--- config.mk ---
export PLATFORM = asap7
export DESIGN_NAME = partition_sweep_ctrl
export DESIGN_NICKNAME = d
export VERILOG_FILES = /design/src/rtl/sweep_pkg.sv /design/src/rtl/sweep_err_metric.sv /design/src/rtl/partition_sweep_ctrl.sv
export SDC_FILE = /design/constraint.sdc
export NUM_CORES = 1
export LEC_CHECK = 0
export BUFFER_PORTS_ARGS = -buffer_cell BUFx2_ASAP7_75t_R
export CORE_MARGIN = 1
export CORE_UTILIZATION = 53
export CORNER = TC
export CTS_BUF_LIST = BUFx4_ASAP7_75t_R BUFx8_ASAP7_75t_R
export DETAILED_ROUTE_END_ITERATION = 8
export HOLD_SLACK_MARGIN = 2.0
export PLACE_DENSITY = 0.85
export RECOVER_POWER = 100
export SETUP_SLACK_MARGIN = 5.0
export SLEW_MARGIN = 10
export SYNTH_ARGS = -nofsm -noshare
export SYNTH_HDL_FRONTEND = slang
export SYNTH_SLANG_ARGS = --single-unit
--- constraint.sdc ---
# times in ps, capacitances in fF
create_clock -name clk -period 570 [get_ports clk]
set_input_delay 28.5 -clock clk [delete_from_list [all_inputs] [get_ports clk]]
set_output_delay 28.5 -clock clk [all_outputs]
set_load 10 [all_outputs]
--- src/rtl/sweep_pkg.sv ---
// rtl/sweep_pkg.sv - shared state encoding and metric width helpers for the partition sweep
package sweep_pkg;

    typedef enum logic [2:0] {
        ST_IDLE,
        ST_SETTLE,
        ST_CAPTURE,
        ST_EMIT,
        ST_DONE
    } sweep_state_e;

    localparam int DEF_NUM_PI = 8;
    localparam int DEF_NUM_PO = 6;

    // Settle counter holds 1..15
    localparam int CNT_W = 4;

    // One extra bit covers the 2^NUM_PI mismatching-vector case
    function automatic int err_count_width(input int num_pi);
        return num_pi + 1;
    endfunction

    // Headroom for up to 7 differing bits per vector over a full sweep
    function automatic int ham_sum_width(input int num_pi);
        return num_pi + 3;
    endfunction

    // Enough bits to hold a popcount of NUM_PO bits
    function automatic int ham_width(input int num_po);
        return $clog2(num_po + 1);
    endfunction

endpackage

--- src/rtl/sweep_err_metric.sv ---
// rtl/sweep_err_metric.sv - combinational Hamming distance and absolute difference of two PO words
module sweep_err_metric
    import sweep_pkg::*;
#(
    parameter int  NUM_PO = DEF_NUM_PO,
    localparam int HAM_W  = ham_width(NUM_PO)
) (
    input  logic [NUM_PO-1:0] exact_po,
    input  logic [NUM_PO-1:0] approx_po,
    output logic [HAM_W-1:0]  ham,
    output logic [NUM_PO-1:0] abs_diff
);

    logic [NUM_PO-1:0] diff_bits;
    logic [NUM_PO:0]   wide_diff;

    // Popcount of the XOR, and |exact - approx| from a one-bit-wider signed difference
    always_comb begin
        diff_bits = exact_po ^ approx_po;
        ham       = '0;
        for (int i = 0; i < NUM_PO; i++) begin
            ham = ham + HAM_W'(diff_bits[i]);
        end
        wide_diff = {1'b0, exact_po} - {1'b0, approx_po};
        // A set sign bit means approx > exact; the magnitude always fits in NUM_PO bits
        if (wide_diff[NUM_PO]) begin
            abs_diff = ~wide_diff[NUM_PO-1:0] + NUM_PO'(1);
        end else begin
            abs_diff = wide_diff[NUM_PO-1:0];
        end
    end

endmodule

--- src/rtl/partition_sweep_ctrl.sv ---
// rtl/partition_sweep_ctrl.sv - exhaustive input sweep of a partition pair with error metrics and row stream
module partition_sweep_ctrl
    import sweep_pkg::*;
#(
    parameter int  NUM_PI = DEF_NUM_PI,
    parameter int  NUM_PO = DEF_NUM_PO,
    parameter int  SETTLE = 1,
    localparam int HAM_W  = ham_width(NUM_PO),
    localparam int ERR_W  = err_count_width(NUM_PI),
    localparam int HSUM_W = ham_sum_width(NUM_PI)
) (
    input  logic              clk,
    input  logic              rst,
    input  logic              start,
    input  logic              abort,
    output logic [NUM_PI-1:0] pi,
    input  logic [NUM_PO-1:0] exact_po,
    input  logic [NUM_PO-1:0] approx_po,
    output logic              row_valid,
    input  logic              row_ready,
    output logic [NUM_PI-1:0] row_idx,
    output logic [NUM_PO-1:0] row_data,
    output logic              busy,
    output logic              done,
    output logic [ERR_W-1:0]  err_count,
    output logic [HSUM_W-1:0] ham_sum,
    output logic [HAM_W-1:0]  max_ham,
    output logic [NUM_PO-1:0] max_abs_err
);

    localparam logic [CNT_W-1:0] SETTLE_LD = CNT_W'(SETTLE);

    sweep_state_e      state_q;
    logic [CNT_W-1:0]  cnt_q;
    logic [NUM_PI-1:0] pi_q;
    logic [NUM_PI-1:0] row_idx_q;
    logic [NUM_PO-1:0] row_data_q;
    logic              row_valid_q;
    logic              busy_q;
    logic              done_q;
    logic [ERR_W-1:0]  err_count_q, err_count_d;
    logic [HSUM_W-1:0] ham_sum_q, ham_sum_d;
    logic [HAM_W-1:0]  max_ham_q, max_ham_d;
    logic [NUM_PO-1:0] max_abs_q, max_abs_d;

    logic [HAM_W-1:0]  ham_w;
    logic [NUM_PO-1:0] abs_w;

    sweep_err_metric #(.NUM_PO(NUM_PO)) u_metric (
        .exact_po  (exact_po),
        .approx_po (approx_po),
        .ham       (ham_w),
        .abs_diff  (abs_w)
    );

    // Metric values to load on a capture cycle
    always_comb begin
        err_count_d = err_count_q + {{(ERR_W-1){1'b0}}, (ham_w != '0)};
        ham_sum_d   = ham_sum_q + HSUM_W'(ham_w);
        max_ham_d   = (ham_w > max_ham_q) ? ham_w : max_ham_q;
        max_abs_d   = (abs_w > max_abs_q) ? abs_w : max_abs_q;
    end

    // Sweep sequencer: drive vector, wait settle, capture, emit row, advance
    always_ff @(posedge clk or posedge rst) begin
        if (rst) begin
            state_q     <= ST_IDLE;
            cnt_q       <= '0;
            pi_q        <= '0;
            row_idx_q   <= '0;
            row_data_q  <= '0;
            row_valid_q <= 1'b0;
            busy_q      <= 1'b0;
            done_q      <= 1'b0;
            err_count_q <= '0;
            ham_sum_q   <= '0;
            max_ham_q   <= '0;
            max_abs_q   <= '0;
        end else begin
            done_q <= 1'b0;
            case (state_q)
                ST_IDLE: begin
                    // Abort beats a simultaneous start
                    if (start && !abort) begin
                        err_count_q <= '0;
                        ham_sum_q   <= '0;
                        max_ham_q   <= '0;
                        max_abs_q   <= '0;
                        pi_q        <= '0;
                        cnt_q       <= SETTLE_LD;
                        busy_q      <= 1'b1;
                        state_q     <= ST_SETTLE;
                    end
                end
                ST_SETTLE: begin
                    if (abort) begin
                        busy_q  <= 1'b0;
                        state_q <= ST_IDLE;
                    end else begin
                        cnt_q <= cnt_q - CNT_W'(1);
                        if (cnt_q == CNT_W'(1)) begin
                            state_q <= ST_CAPTURE;
                        end
                    end
                end
                ST_CAPTURE: begin
                    if (abort) begin
                        busy_q  <= 1'b0;
                        state_q <= ST_IDLE;
                    end else begin
                        row_data_q  <= approx_po;
                        row_idx_q   <= pi_q;
                        err_count_q <= err_count_d;
                        ham_sum_q   <= ham_sum_d;
                        max_ham_q   <= max_ham_d;
                        max_abs_q   <= max_abs_d;
                        row_valid_q <= 1'b1;
                        state_q     <= ST_EMIT;
                    end
                end
                ST_EMIT: begin
                    if (abort) begin
                        row_valid_q <= 1'b0;
                        busy_q      <= 1'b0;
                        state_q     <= ST_IDLE;
                    end else if (row_ready) begin
                        row_valid_q <= 1'b0;
                        // The all-ones vector ends the sweep, so pi never wraps
                        if (&pi_q) begin
                            busy_q  <= 1'b0;
                            done_q  <= 1'b1;
                            state_q <= ST_DONE;
                        end else begin
                            pi_q    <= pi_q + NUM_PI'(1);
                            cnt_q   <= SETTLE_LD;
                            state_q <= ST_SETTLE;
                        end
                    end
                end
                ST_DONE: begin
                    state_q <= ST_IDLE;
                end
                default: begin
                    row_valid_q <= 1'b0;
                    busy_q      <= 1'b0;
                    state_q     <= ST_IDLE;
                end
            endcase
        end
    end

    assign pi          = pi_q;
    assign row_valid   = row_valid_q;
    assign row_idx     = row_idx_q;
    assign row_data    = row_data_q;
    assign busy        = busy_q;
    assign done        = done_q;
    assign err_count   = err_count_q;
    assign ham_sum     = ham_sum_q;
    assign max_ham     = max_ham_q;
    assign max_abs_err = max_abs_q;

endmodule

==> results.py, run 1 <==
metrics = {
    "clock_tree": {
        "cts.repair.resized": 0,
        "insertion_delay_ps": 61,
        "cts_tree": "done",
        "cts_buffers": 9,
        "clock_sinks": 61,
        "clk_pin_slew_worst_paths_ps": 20,
        "cts_max_path_buffers": 2,
        "htree_levels": 3,
        "clockRootBuffer": "BUFx4",
    },
    "power_and_ir_drop": {
        "p_leak_nw": 48.00,
        "fin_total_pwr_mw": 0.6798,
        "power.density_nw_per_um2": 10120,
        "clkPwrFrac": 0.122,
        "swShare": 0.4861,
        "ir_drop_uv": 3149,
        "cellInternalPower_mw": 0.3493,
        "seqPwrFrac": 0.278,
        "power.switching_mw": 0.3304,
        "pwr-share-comb": 0.601,
    },
    "synth": {
        "netlist_area_um2": 54.89,
        "yosysUniqueCellTypes": 36,
        "netlist_instances": 411,
        "async_flop_share": 1.000,
        "netlist_top_cells_count": "INVx1, DFFASRHQNx1, AO21x1",
        "syn_area_per_cell_um2": 0.1336,
        "synth.area.top_cells": "DFFASRHQNx1, INVx1, OA21x2",
        "ys_seq_elements": 61,
        "synth.yosys.seq_area_share": 0.4212,
        "yosysMostFrequentCell": "INVx1",
        "yosys.area.top_type_share": 0.4212,
        "synth.yosys.warnings": 1,
        "synth-main-ff-cell": "DFFASRHQNx1",
        "synth_top_cell_by_area": "DFFASRHQNx1",
    },
    "worst_setup_path": {
        "path_buf_inv": 3,
        "cpPeakStageDelay_ps": 60,
        "worst-setup-path-type": "in -> reg",
        "worstPathRequired_ps": 611,
        "end_kind": "flip-flop",
        "crit_arrival_ps": 549,
        "critPathLaunchType": "input pin",
        "worstPathCellList": "BUFx2, XNOR2x2, XNOR2x2, FAx1, FAx1, FAx1, INVx1, FAx1, MAJx2, INVx1, OR3x1, OR2x2, OR3x1, OR3x1, XNOR2x2, AND2x2",
        "path_max_fanout": 4,
        "crit_top_cell": "FAx1",
        "cpMaxStageDelayCell": "FAx1",
        "cp_top_family": "adder cells",
    },
    "route": {
        "num_vias": 4139,
        "antenna_left": 0,
        "wl_per_cell_um": 1.691,
        "routed_wl_um": 1087,
        "post_drt_via_cell_ratio": 6.437,
        "route.m4.wl_um": 114,
        "drtIter0Drc": 121,
        "drt_drc_violations_left": 0,
        "first_pass_iters": 4,
        "wl_m2_um": 379,
        "m3_wirelength_um": 542,
    },
    "sta": {
        "fmax_mhz": 1972,
        "hold_ws_ps": 8.149,
        "setup_viol": 0,
        "tightest_slew_ps": 265.2,
        "drv_slew": 0,
        "clock_skew_ps": 3.922,
        "tns_ps": 0,
        "slew_headroom": 0.1713,
        "hold_viol": 0,
        "period_share": 0.8899,
        "grt_setup_unrepaired": "no",
        "post-route-min-period_ps": 507.2,
    },
    "placed_design": {
        "hpwl_um": 835.8,
        "dp_cells": 621,
        "port_buffers": 70,
        "gp_congestion": 0.5558,
    },
    "job": {
        "cap_violations": 0,
    },
    "floorplanning": {
        "io-pin-count": 71,
        "die_w_um": 12.18,
        "row_count": 37,
        "initial_core_util": 0.5442,
        "dieArea_um2": 148.3,
        "die_h_um": 12.18,
        "core_area_um2": 100.9,
    },
    "global_route": {
        "overflow": 0,
        "grt_pass1_wl_um": 1799,
        "grt_pass1_vias": 3945,
        "grt_max_degree": 62,
        "grt_use_total": 0.09224,
    },
    "min_path": {
        "hp-class": "in -> reg",
    },
    "layout": {
        "fin_nets": 588,
        "multiInputGateArea_um2": 27.09,
        "drive_gt1_frac": 0.3726,
        "finalNonFillerCells": 643,
        "fillers": 555,
        "area_growth_pct": 22.31,
        "regArea_um2": 23.12,
        "antenna_cells": 0,
        "final_core_util": 0.6656,
    },
    "run_status": {
        "status": "complete, no violations",
    },
}
[registers in the layout (all words and copies together) (netlist names)]
signal	flops
ham_sum	11
err_count	9
pi	8
row_idx	8
max_abs_err	6
row_data	6
cnt_q	4
max_ham	3
state_q	3
busy	1
done	1
row_valid	1
[metrics by stage]
step                setup slack, ps  cell area, µm²
floorplan                    -47.91           57.52
global placement              8.802           65.41
global route                  45.16           67.14
detailed placement           -5.765           65.41
CTS                           57.84           67.29
finish                        62.77           67.14
[layer usage]
| metal | track usage | part of all wire | up-vias |
|---|---|---|---|
| M4 | 0.02433 | 0.10 | 53 |
| M2 | 0.2063 | 0.35 | 2246 |
| M7 | 0 | 0 | - |
| M1 | - | - | 1576 |
| M5 | 0.03787 | 0.047 | 0 |
| M3 | 0.1855 | 0.50 | 264 |
| M6 | 0 | 0 | 0 |
[layout make-up]
type,instances,share of cell area
multi-input combinational,252,0.4035
sequential,61,0.3444
timing repair buffer,93,0.1025
inverter,86,0.05624
tie,61,0.03974
tap,74,0.03214
clock buffer,11,0.01672
clock inverter,5,0.004777
[cells by family after synthesis]
logic type / after synthesis / synth area share
and+or+nand+nor: 116 / 0.1918
AOI/OAI and AO/OA: 103 / 0.2016
buffers and inverters: 97 / 0.08446
DFF: 61 / 0.4212
xor gates and xnor gates: 22 / 0.06454
adders and majority gates: 11 / 0.03559
other: 1 / 0.0007968
[worst paths after layout]
check	cells past startpoint	from	slack, ps	end
worst max-delay path	16	approx_po[1]	63	ham_sum[9]
worst min-delay path	3	row_ready	8	done
worst max register to register	10	state_q[1]	145	err_count[7]
worst min register to register	1	ham_sum[2]	57	ham_sum[2]
max in group asynchronous	3	rst	473	max_abs_err[0]
min in group asynchronous	3	rst	42	row_idx[6]
[cell usage in the layout, fill, tap and decap left out, types with 3 or more instances in the layout]
cell and n:
DFFASRHQNx1 61, OAI21x1 16, AND2x2 23, NAND2x1 13, AO21x1 33, AOI21x1 5, OA211x2 7, MAJx2 4
XOR2x2 4, NOR2x1 5, OR3x1 27, OA21x2 30, INVx2 5, INVx1 85, TIEHIx1 61, XNOR2x2 17
FAx1 7, BUFx3 7, BUFx4 11, BUFx2 86, AND3x1 28, OR2x2 9, AO32x1 3
[power groups by stage]
stage	registers [mW]	logic [mW]	clock network, mW
after global routing	0.191	0.424	0.0885
after detailed placement	0.191	0.409	0
after global placement	0.191	0.405	0
after CTS	0.189	0.411	0.0838
final	0.189	0.408	0.0827
after floorplan	0.183	0.350	0
[tightest hold or removal path, cell delays in order]
cell	delay, ps
BUFx2	15
BUFx2	20
AND2x2	21
[repair_timing]
action,in CTS,in global routing
hold buffers,6,0
hold endpoints to repair,6,0
setup buffers,0,0
Power figures use the tool's default switching activity.
==> run 2: changes to the inputs <==
--- a/config.mk
+++ b/config.mk
@@ -5,14 +5,15 @@
 export SDC_FILE = /design/constraint.sdc
 export NUM_CORES = 1
 export LEC_CHECK = 0
+export ABC_AREA = 1
 export BUFFER_PORTS_ARGS = -buffer_cell BUFx2_ASAP7_75t_R
 export CORE_MARGIN = 1
-export CORE_UTILIZATION = 53
+export CORE_UTILIZATION = 54
 export CORNER = TC
 export CTS_BUF_LIST = BUFx4_ASAP7_75t_R BUFx8_ASAP7_75t_R
 export DETAILED_ROUTE_END_ITERATION = 8
 export HOLD_SLACK_MARGIN = 2.0
-export PLACE_DENSITY = 0.85
+export PLACE_DENSITY = 0.86
 export RECOVER_POWER = 100
 export SETUP_SLACK_MARGIN = 5.0
 export SLEW_MARGIN = 10
==> results.py, run 2 <==
metrics = {
    "layout": {
        "final_core_util": 0.6741,
        "finalNonFillerCells": 708,
        "area_growth_pct": 21.62,
        "antenna_cells": 0,
        "fin_nets": 651,
        "drive_gt1_frac": 0.2864,
        "fillers": 579,
        "final_common_cell": "INVx1",
        "largest_reg_flops": 11,
        "final_cell_area_um2": 72.08,
        "layout_common_cells": "INVx1, BUFx2, DFFASRHQNx1, TIEHIx1, AND3x1",
    },
    "synth": {
        "yosysUniqueCellTypes": 31,
        "syn_area_per_cell_um2": 0.1253,
        "synth.yosys.warnings": 1,
        "netlist_top_cells_count": "INVx1, DFFASRHQNx1, AND3x1",
        "ys_seq_elements": 61,
        "synth_top_cell_by_area": "DFFASRHQNx1",
        "synth.area.top_cells": "DFFASRHQNx1, AND3x1, INVx1",
        "netlist_area_um2": 59.27,
        "yosys.area.top_type_share": 0.3902,
        "synth-xor-area-share": 0.04108,
        "yosysMostFrequentCell": "INVx1",
        "synth_comb_area_leader": "simple AND/OR/NAND/NOR gates",
        "synth-main-ff-cell": "DFFASRHQNx1",
        "synth.yosys.seq_area_share": 0.3902,
        "async_flop_share": 1.000,
        "yosys.area_share.simple": 0.2669,
        "netlist_instances": 473,
        "synth_fa_ha_area_frac": 0.02632,
        "synth-compound-area-share": 0.1791,
    },
    "sta": {
        "tightest_slew_ps": 144.0,
        "hold_ws_ps": 4.151,
        "clock_skew_ps": 3.666,
        "post-route-min-period_ps": 538.6,
        "period_share": 0.9449,
        "fmax_mhz": 1857,
        "tns_ps": 0,
        "slew_headroom": 0.5500,
        "drv_slew": 0,
        "grt_setup_unrepaired": "no",
        "setup_viol": 0,
        "setup_ws_ps": 31.42,
        "hold_viol": 0,
    },
    "floorplanning": {
        "core_area_um2": 106.9,
        "dieArea_um2": 155.7,
        "die_w_um": 12.48,
        "die_h_um": 12.48,
        "initial_core_util": 0.5543,
        "row_count": 38,
        "io-pin-count": 71,
    },
    "power_and_ir_drop": {
        "p_leak_nw": 52.31,
        "fin_total_pwr_mw": 0.5983,
        "power.density_nw_per_um2": 8301,
        "ir_drop_uv": 3761,
    },
    "worst_setup_path": {
        "cp-startpoint": "approx_po[0]",
        "ff2ff_path_depth": 9,
        "cpPeakStageDelay_ps": 100,
        "worstPathCellList": "BUFx2, XOR2x2, NAND2x1, NAND2x1, FAx1, BUFx3, FAx1, FAx1, INVx1, FAx1, AO21x1, OA211x2, AND3x4, AND3x4, AND3x4, NAND2x1, AOI21x1, OA21x2",
        "worstPathRequired_ps": 613,
        "crit_top_cell": "FAx1",
        "cpMaxStageDelayCell": "FAx1",
        "end_kind": "flip-flop",
        "crit_arrival_ps": 582,
        "critPathLaunchType": "input pin",
        "r2r-start": "state_q[0]",
        "path_max_fanout": 7,
        "worst-setup-path-type": "in -> reg",
    },
    "clock_tree": {
        "cts_buffers": 9,
        "cts_max_path_buffers": 2,
        "htree_levels": 3,
        "insertion_delay_ps": 62,
        "clock_sinks": 61,
        "clk_pin_slew_worst_paths_ps": 21,
        "clockRootBuffer": "BUFx4",
        "cts_tree": "done",
        "cts.repair.resized": 0,
    },
    "global_route": {
        "grt_use_total": 0.09634,
        "grt_max_degree": 62,
        "grt_pass1_wl_um": 1914,
        "overflow": 0,
        "grt_pass1_vias": 4187,
    },
    "route": {
        "routed_wl_um": 1185,
        "drtIter0Drc": 81,
        "wl_per_cell_um": 1.674,
        "wl_m2_um": 403,
        "post_drt_via_cell_ratio": 6.206,
        "route.m4.wl_um": 139,
        "m3_wirelength_um": 603,
        "num_vias": 4394,
        "antenna_left": 0,
        "drt_drc_violations_left": 0,
        "first_pass_iters": 4,
    },
    "placed_design": {
        "port_buffers": 70,
        "place_area_um2": 70.20,
        "dp_cells": 685,
        "place_ws_ps": -30.03,
        "gp_congestion": 0.5501,
        "hpwl_um": 914.7,
    },
    "min_path": {
        "worstHoldStart": "approx_po[3]",
        "hp-class": "in -> reg",
        "hold_depth": 3,
    },
    "job": {
        "cap_violations": 0,
    },
    "run_status": {
        "status": "complete, no violations",
    },
}
run 2: cell types whose count changed after synthesis, sizes merged, moves of 8 or more:
cell,change
NAND2,+32
OAI21,+8
OR3,-20
OR2,-8
INV,+23
AND3,+23
NOR2,+28
AOI21,+13
OA21,-11
XNOR2,-14
run 2: worst max-delay path: cells and delay by family:
kind / cells / cell delay [ps]
compound gates: 4 / 91
xor+xnor: 1 / 40
fa+ha+maj: 4 / 215
buf+inv: 3 / 67
simple gates: 6 / 136
run 2: repair_timing:
action                                 CTS  global route
hold buffers                             2             3
setup buffers                            0             0
endpoints found under the hold margin    1             9
run 2: worst paths after layout:
check	to	slack, ps
max	ham_sum[10]	31
min	row_data[3]	4
max reg2reg	max_abs_err[5]	67
min reg2reg	ham_sum[2]	56
max in group asynchronous	max_abs_err[5]	445
min in group asynchronous	busy	13
run 2: layout make-up:
type,count,area (µm²),share of cell area
inverters,109,4.870,0.06756
clock inverters,4,0.2770,0.003843
flip-flops and latches,61,23.12,0.3208
tie cells,61,2.668,0.03701
well taps,76,2.216,0.03074
repair buffers,91,6.794,0.09426
multi-input cells,294,30.84,0.4278
clock buffers,12,1.298,0.01800
run 2: logic make-up after synthesis:
kind of cell / Yosys count
buf+inv: 117
simple gates: 169
other cells: 1
xor+xnor: 15
compound gates: 102
fa+ha+maj: 8
flops: 61
run 2: power breakdown:
group,leakage (nW),internal (mW),switching [mW]
combinational,41.4,0.115,0.241
clock,1.83,0.0427,0.0467
sequential,9.11,0.134,0.0190
run 2: routing by layer:
layer / global-route usage / share of wire
M2: 0.2081 / 0.34
M3: 0.2016 / 0.51
M4: 0.03639 / 0.12
M5: 0.02518 / 0.032
M6: 0 / 0
M7: 0 / 0
==> run 3: changes to the inputs <==
--- a/config.mk
+++ b/config.mk
@@ -8,12 +8,12 @@
 export ABC_AREA = 1
 export BUFFER_PORTS_ARGS = -buffer_cell BUFx2_ASAP7_75t_R
 export CORE_MARGIN = 1
-export CORE_UTILIZATION = 54
+export CORE_UTILIZATION = 52
 export CORNER = TC
-export CTS_BUF_LIST = BUFx4_ASAP7_75t_R BUFx8_ASAP7_75t_R
+export CTS_BUF_LIST = BUFx4_ASAP7_75t_R BUFx8_ASAP7_75t_R BUFx16f_ASAP7_75t_R
 export DETAILED_ROUTE_END_ITERATION = 8
 export HOLD_SLACK_MARGIN = 2.0
-export PLACE_DENSITY = 0.86
+export PLACE_DENSITY = 0.83
 export RECOVER_POWER = 100
 export SETUP_SLACK_MARGIN = 5.0
 export SLEW_MARGIN = 10
==> results.py, run 3 (synthesis results as in run 2) <==
metrics = {
    "min_path": {
        "worstHoldStart": "approx_po[5]",
        "holdPathEnd": "row_data[5]",
        "hp-class": "in -> reg",
        "hold_depth": 3,
    },
    "sta": {
        "slew_headroom": -0.6358,
        "hold_viol": 0,
        "drv_slew": 62,
        "period_share": 0.9295,
        "tightest_slew_ps": 523.4,
        "clock_skew_ps": 4.553,
        "grt_setup_unrepaired": "no",
        "fmax_mhz": 1888,
        "post-route-min-period_ps": 529.8,
        "setup_viol": 0,
        "setup_ws_ps": 40.21,
    },
    "worst_setup_path": {
        "cpPeakStageDelay_ps": 95,
        "cp-startpoint": "approx_po[0]",
        "cpMaxStageDelayCell": "FAx1",
        "end_kind": "flip-flop",
        "crit_arrival_ps": 573,
        "ff2ff_path_depth": 9,
        "reg2reg_to": "max_abs_err[5]",
        "path_buf_inv": 3,
        "worstPathCellList": "BUFx2, XOR2x2, NAND2x1, NAND2x1, FAx1, BUFx3, FAx1, FAx1, INVx1, FAx1, AO21x1, OA211x2, AND3x4, AND3x4, AND3x4, NAND2x1, AOI21x1, OA21x2",
        "crit_top_cell": "FAx1",
        "path_max_fanout": 7,
        "reg2reg_slack_ps": 78,
        "critPathLaunchType": "input pin",
        "r2r-start": "state_q[0]",
        "cp_top_family": "adder cells",
        "worst-setup-path-type": "in -> reg",
        "worstPathRequired_ps": 613,
    },
    "route": {
        "drtIter0Drc": 78,
        "wl_per_cell_um": 1.629,
        "num_vias": 4480,
        "route.m4.wl_um": 125,
        "post_drt_via_cell_ratio": 6.328,
        "first_pass_iters": 4,
        "antenna_left": 0,
        "drt_drc_violations_left": 0,
        "m3_wirelength_um": 578,
        "routed_wl_um": 1153,
        "wl_m2_um": 413,
    },
    "run_status": {
        "status": "complete, but fails checks",
        "violations": "max-capacitance violations, max-slew violations",
    },
    "global_route": {
        "grt_max_degree": 62,
        "grt_pass1_wl_um": 1944,
        "grt_use_total": 0.09113,
        "grt_pass1_vias": 4254,
        "overflow": 0,
    },
    "layout": {
        "drive_gt1_frac": 0.2841,
        "layout_common_cells": "INVx1, BUFx2, DFFASRHQNx1, TIEHIx1, AND3x1",
        "final_common_cell": "INVx1",
        "largest_reg_flops": 11,
        "fin_nets": 649,
        "area_growth_pct": 21.60,
        "antenna_cells": 0,
        "fillers": 599,
    },
    "floorplanning": {
        "row_count": 39,
        "dieArea_um2": 160.7,
        "initial_core_util": 0.5291,
        "die_h_um": 12.68,
        "io-pin-count": 71,
        "core_area_um2": 112.0,
        "die_w_um": 12.68,
    },
    "clock_tree": {
        "clockRootBuffer": "BUFx4",
        "cts_tree": "done",
        "cts_max_path_buffers": 2,
        "clock_sinks": 61,
        "insertion_delay_ps": 62,
        "clk_pin_slew_worst_paths_ps": 21,
        "post_cts.repair.setup_buffers": 0,
        "cts.repair.resized": 0,
        "cts_buffers": 9,
        "htree_levels": 3,
    },
    "placed_design": {
        "gp_congestion": 0.5555,
        "port_buffers": 70,
        "hpwl_um": 900,
        "place_ws_ps": -29.23,
    },
    "power_and_ir_drop": {
        "p_leak_nw": 52.47,
        "ir_drop_uv": 3988,
        "power.density_nw_per_um2": 8298,
        "fin_total_pwr_mw": 0.5980,
    },
    "job": {
        "cap_violations": 1,
    },
}
[run 3: cell types whose count changed in the layout (fill, tap and decap cells not counted), sizes merged]
cell and delta:
BUF -2
[run 3: stage by stage]
step	TNS (ps)	cell area (µm²)	utilization	cells	hold WS, ps
finish	0	72.07	0.6434	708	4.313
global route	0	72.07	0.6434	708	2.772
CTS	0	72.21	0.6447	707	2.034
detailed placement	-77.86	70.44	0.6288	689	52.59
global placement	-50.53	70.44	0.6288	689	52.19
floorplan	-82.68	62.37	-	533	30.84
[run 3: repair_timing]
item                                    CTS  global route
hold buffers                              2             1
endpoints found under the setup margin    0             1
hold endpoints to repair                  1             1
[run 3: where the power goes]
part	switching (mW)	internal (mW)
Combinational	0.239	0.114
Clock	0.0465	0.0452
Sequential	0.0189	0.134
Total	0.304	0.294
[run 3: worst register-to-register path, stage by stage (launching register included)]
cell         delay, ps
DFFASRHQNx1         79
NAND2x1             33
NOR2x2              16
AND2x2              26
INVx1               52
NAND2x1             91
INVx1               77
AOI21x1             65
NAND2x1             19
NAND2x1             17
[run 3: final cells by class]
cell class / instances / area (µm²) / share of cell area
Multi-Input combinational cell: 294 / 30.84 / 0.4279
Sequential cell: 61 / 23.12 / 0.3209
Timing Repair Buffer: 89 / 6.663 / 0.09245
Inverter: 109 / 4.870 / 0.06757
Tap cell: 78 / 2.274 / 0.03156
Tie cell: 61 / 2.668 / 0.03702
Clock buffer: 12 / 1.371 / 0.01902
Clock inverter: 4 / 0.2624 / 0.003642
[run 3: worst max path at each step]
stage          slack [ps]           to  cells after the start
5_1_grt                12  ham_sum[10]                     18
6_report               40  ham_sum[10]                     18
3_3_place_gp          -23  ham_sum[10]                     18
4_1_cts                31  ham_sum[10]                     18
3_5_place_dp          -29  ham_sum[10]                     18
2_1_floorplan         -32  ham_sum[10]                     17
[run 3: per-layer routing]
metal,vias up,part of all wire,track usage
M2,2433,0.36,0.2055
M4,52,0.11,0.02994
M6,0,0,0
M7,-,0,0
M1,1712,-,-
M5,0,0.032,0.02636
M3,283,0.50,0.1851
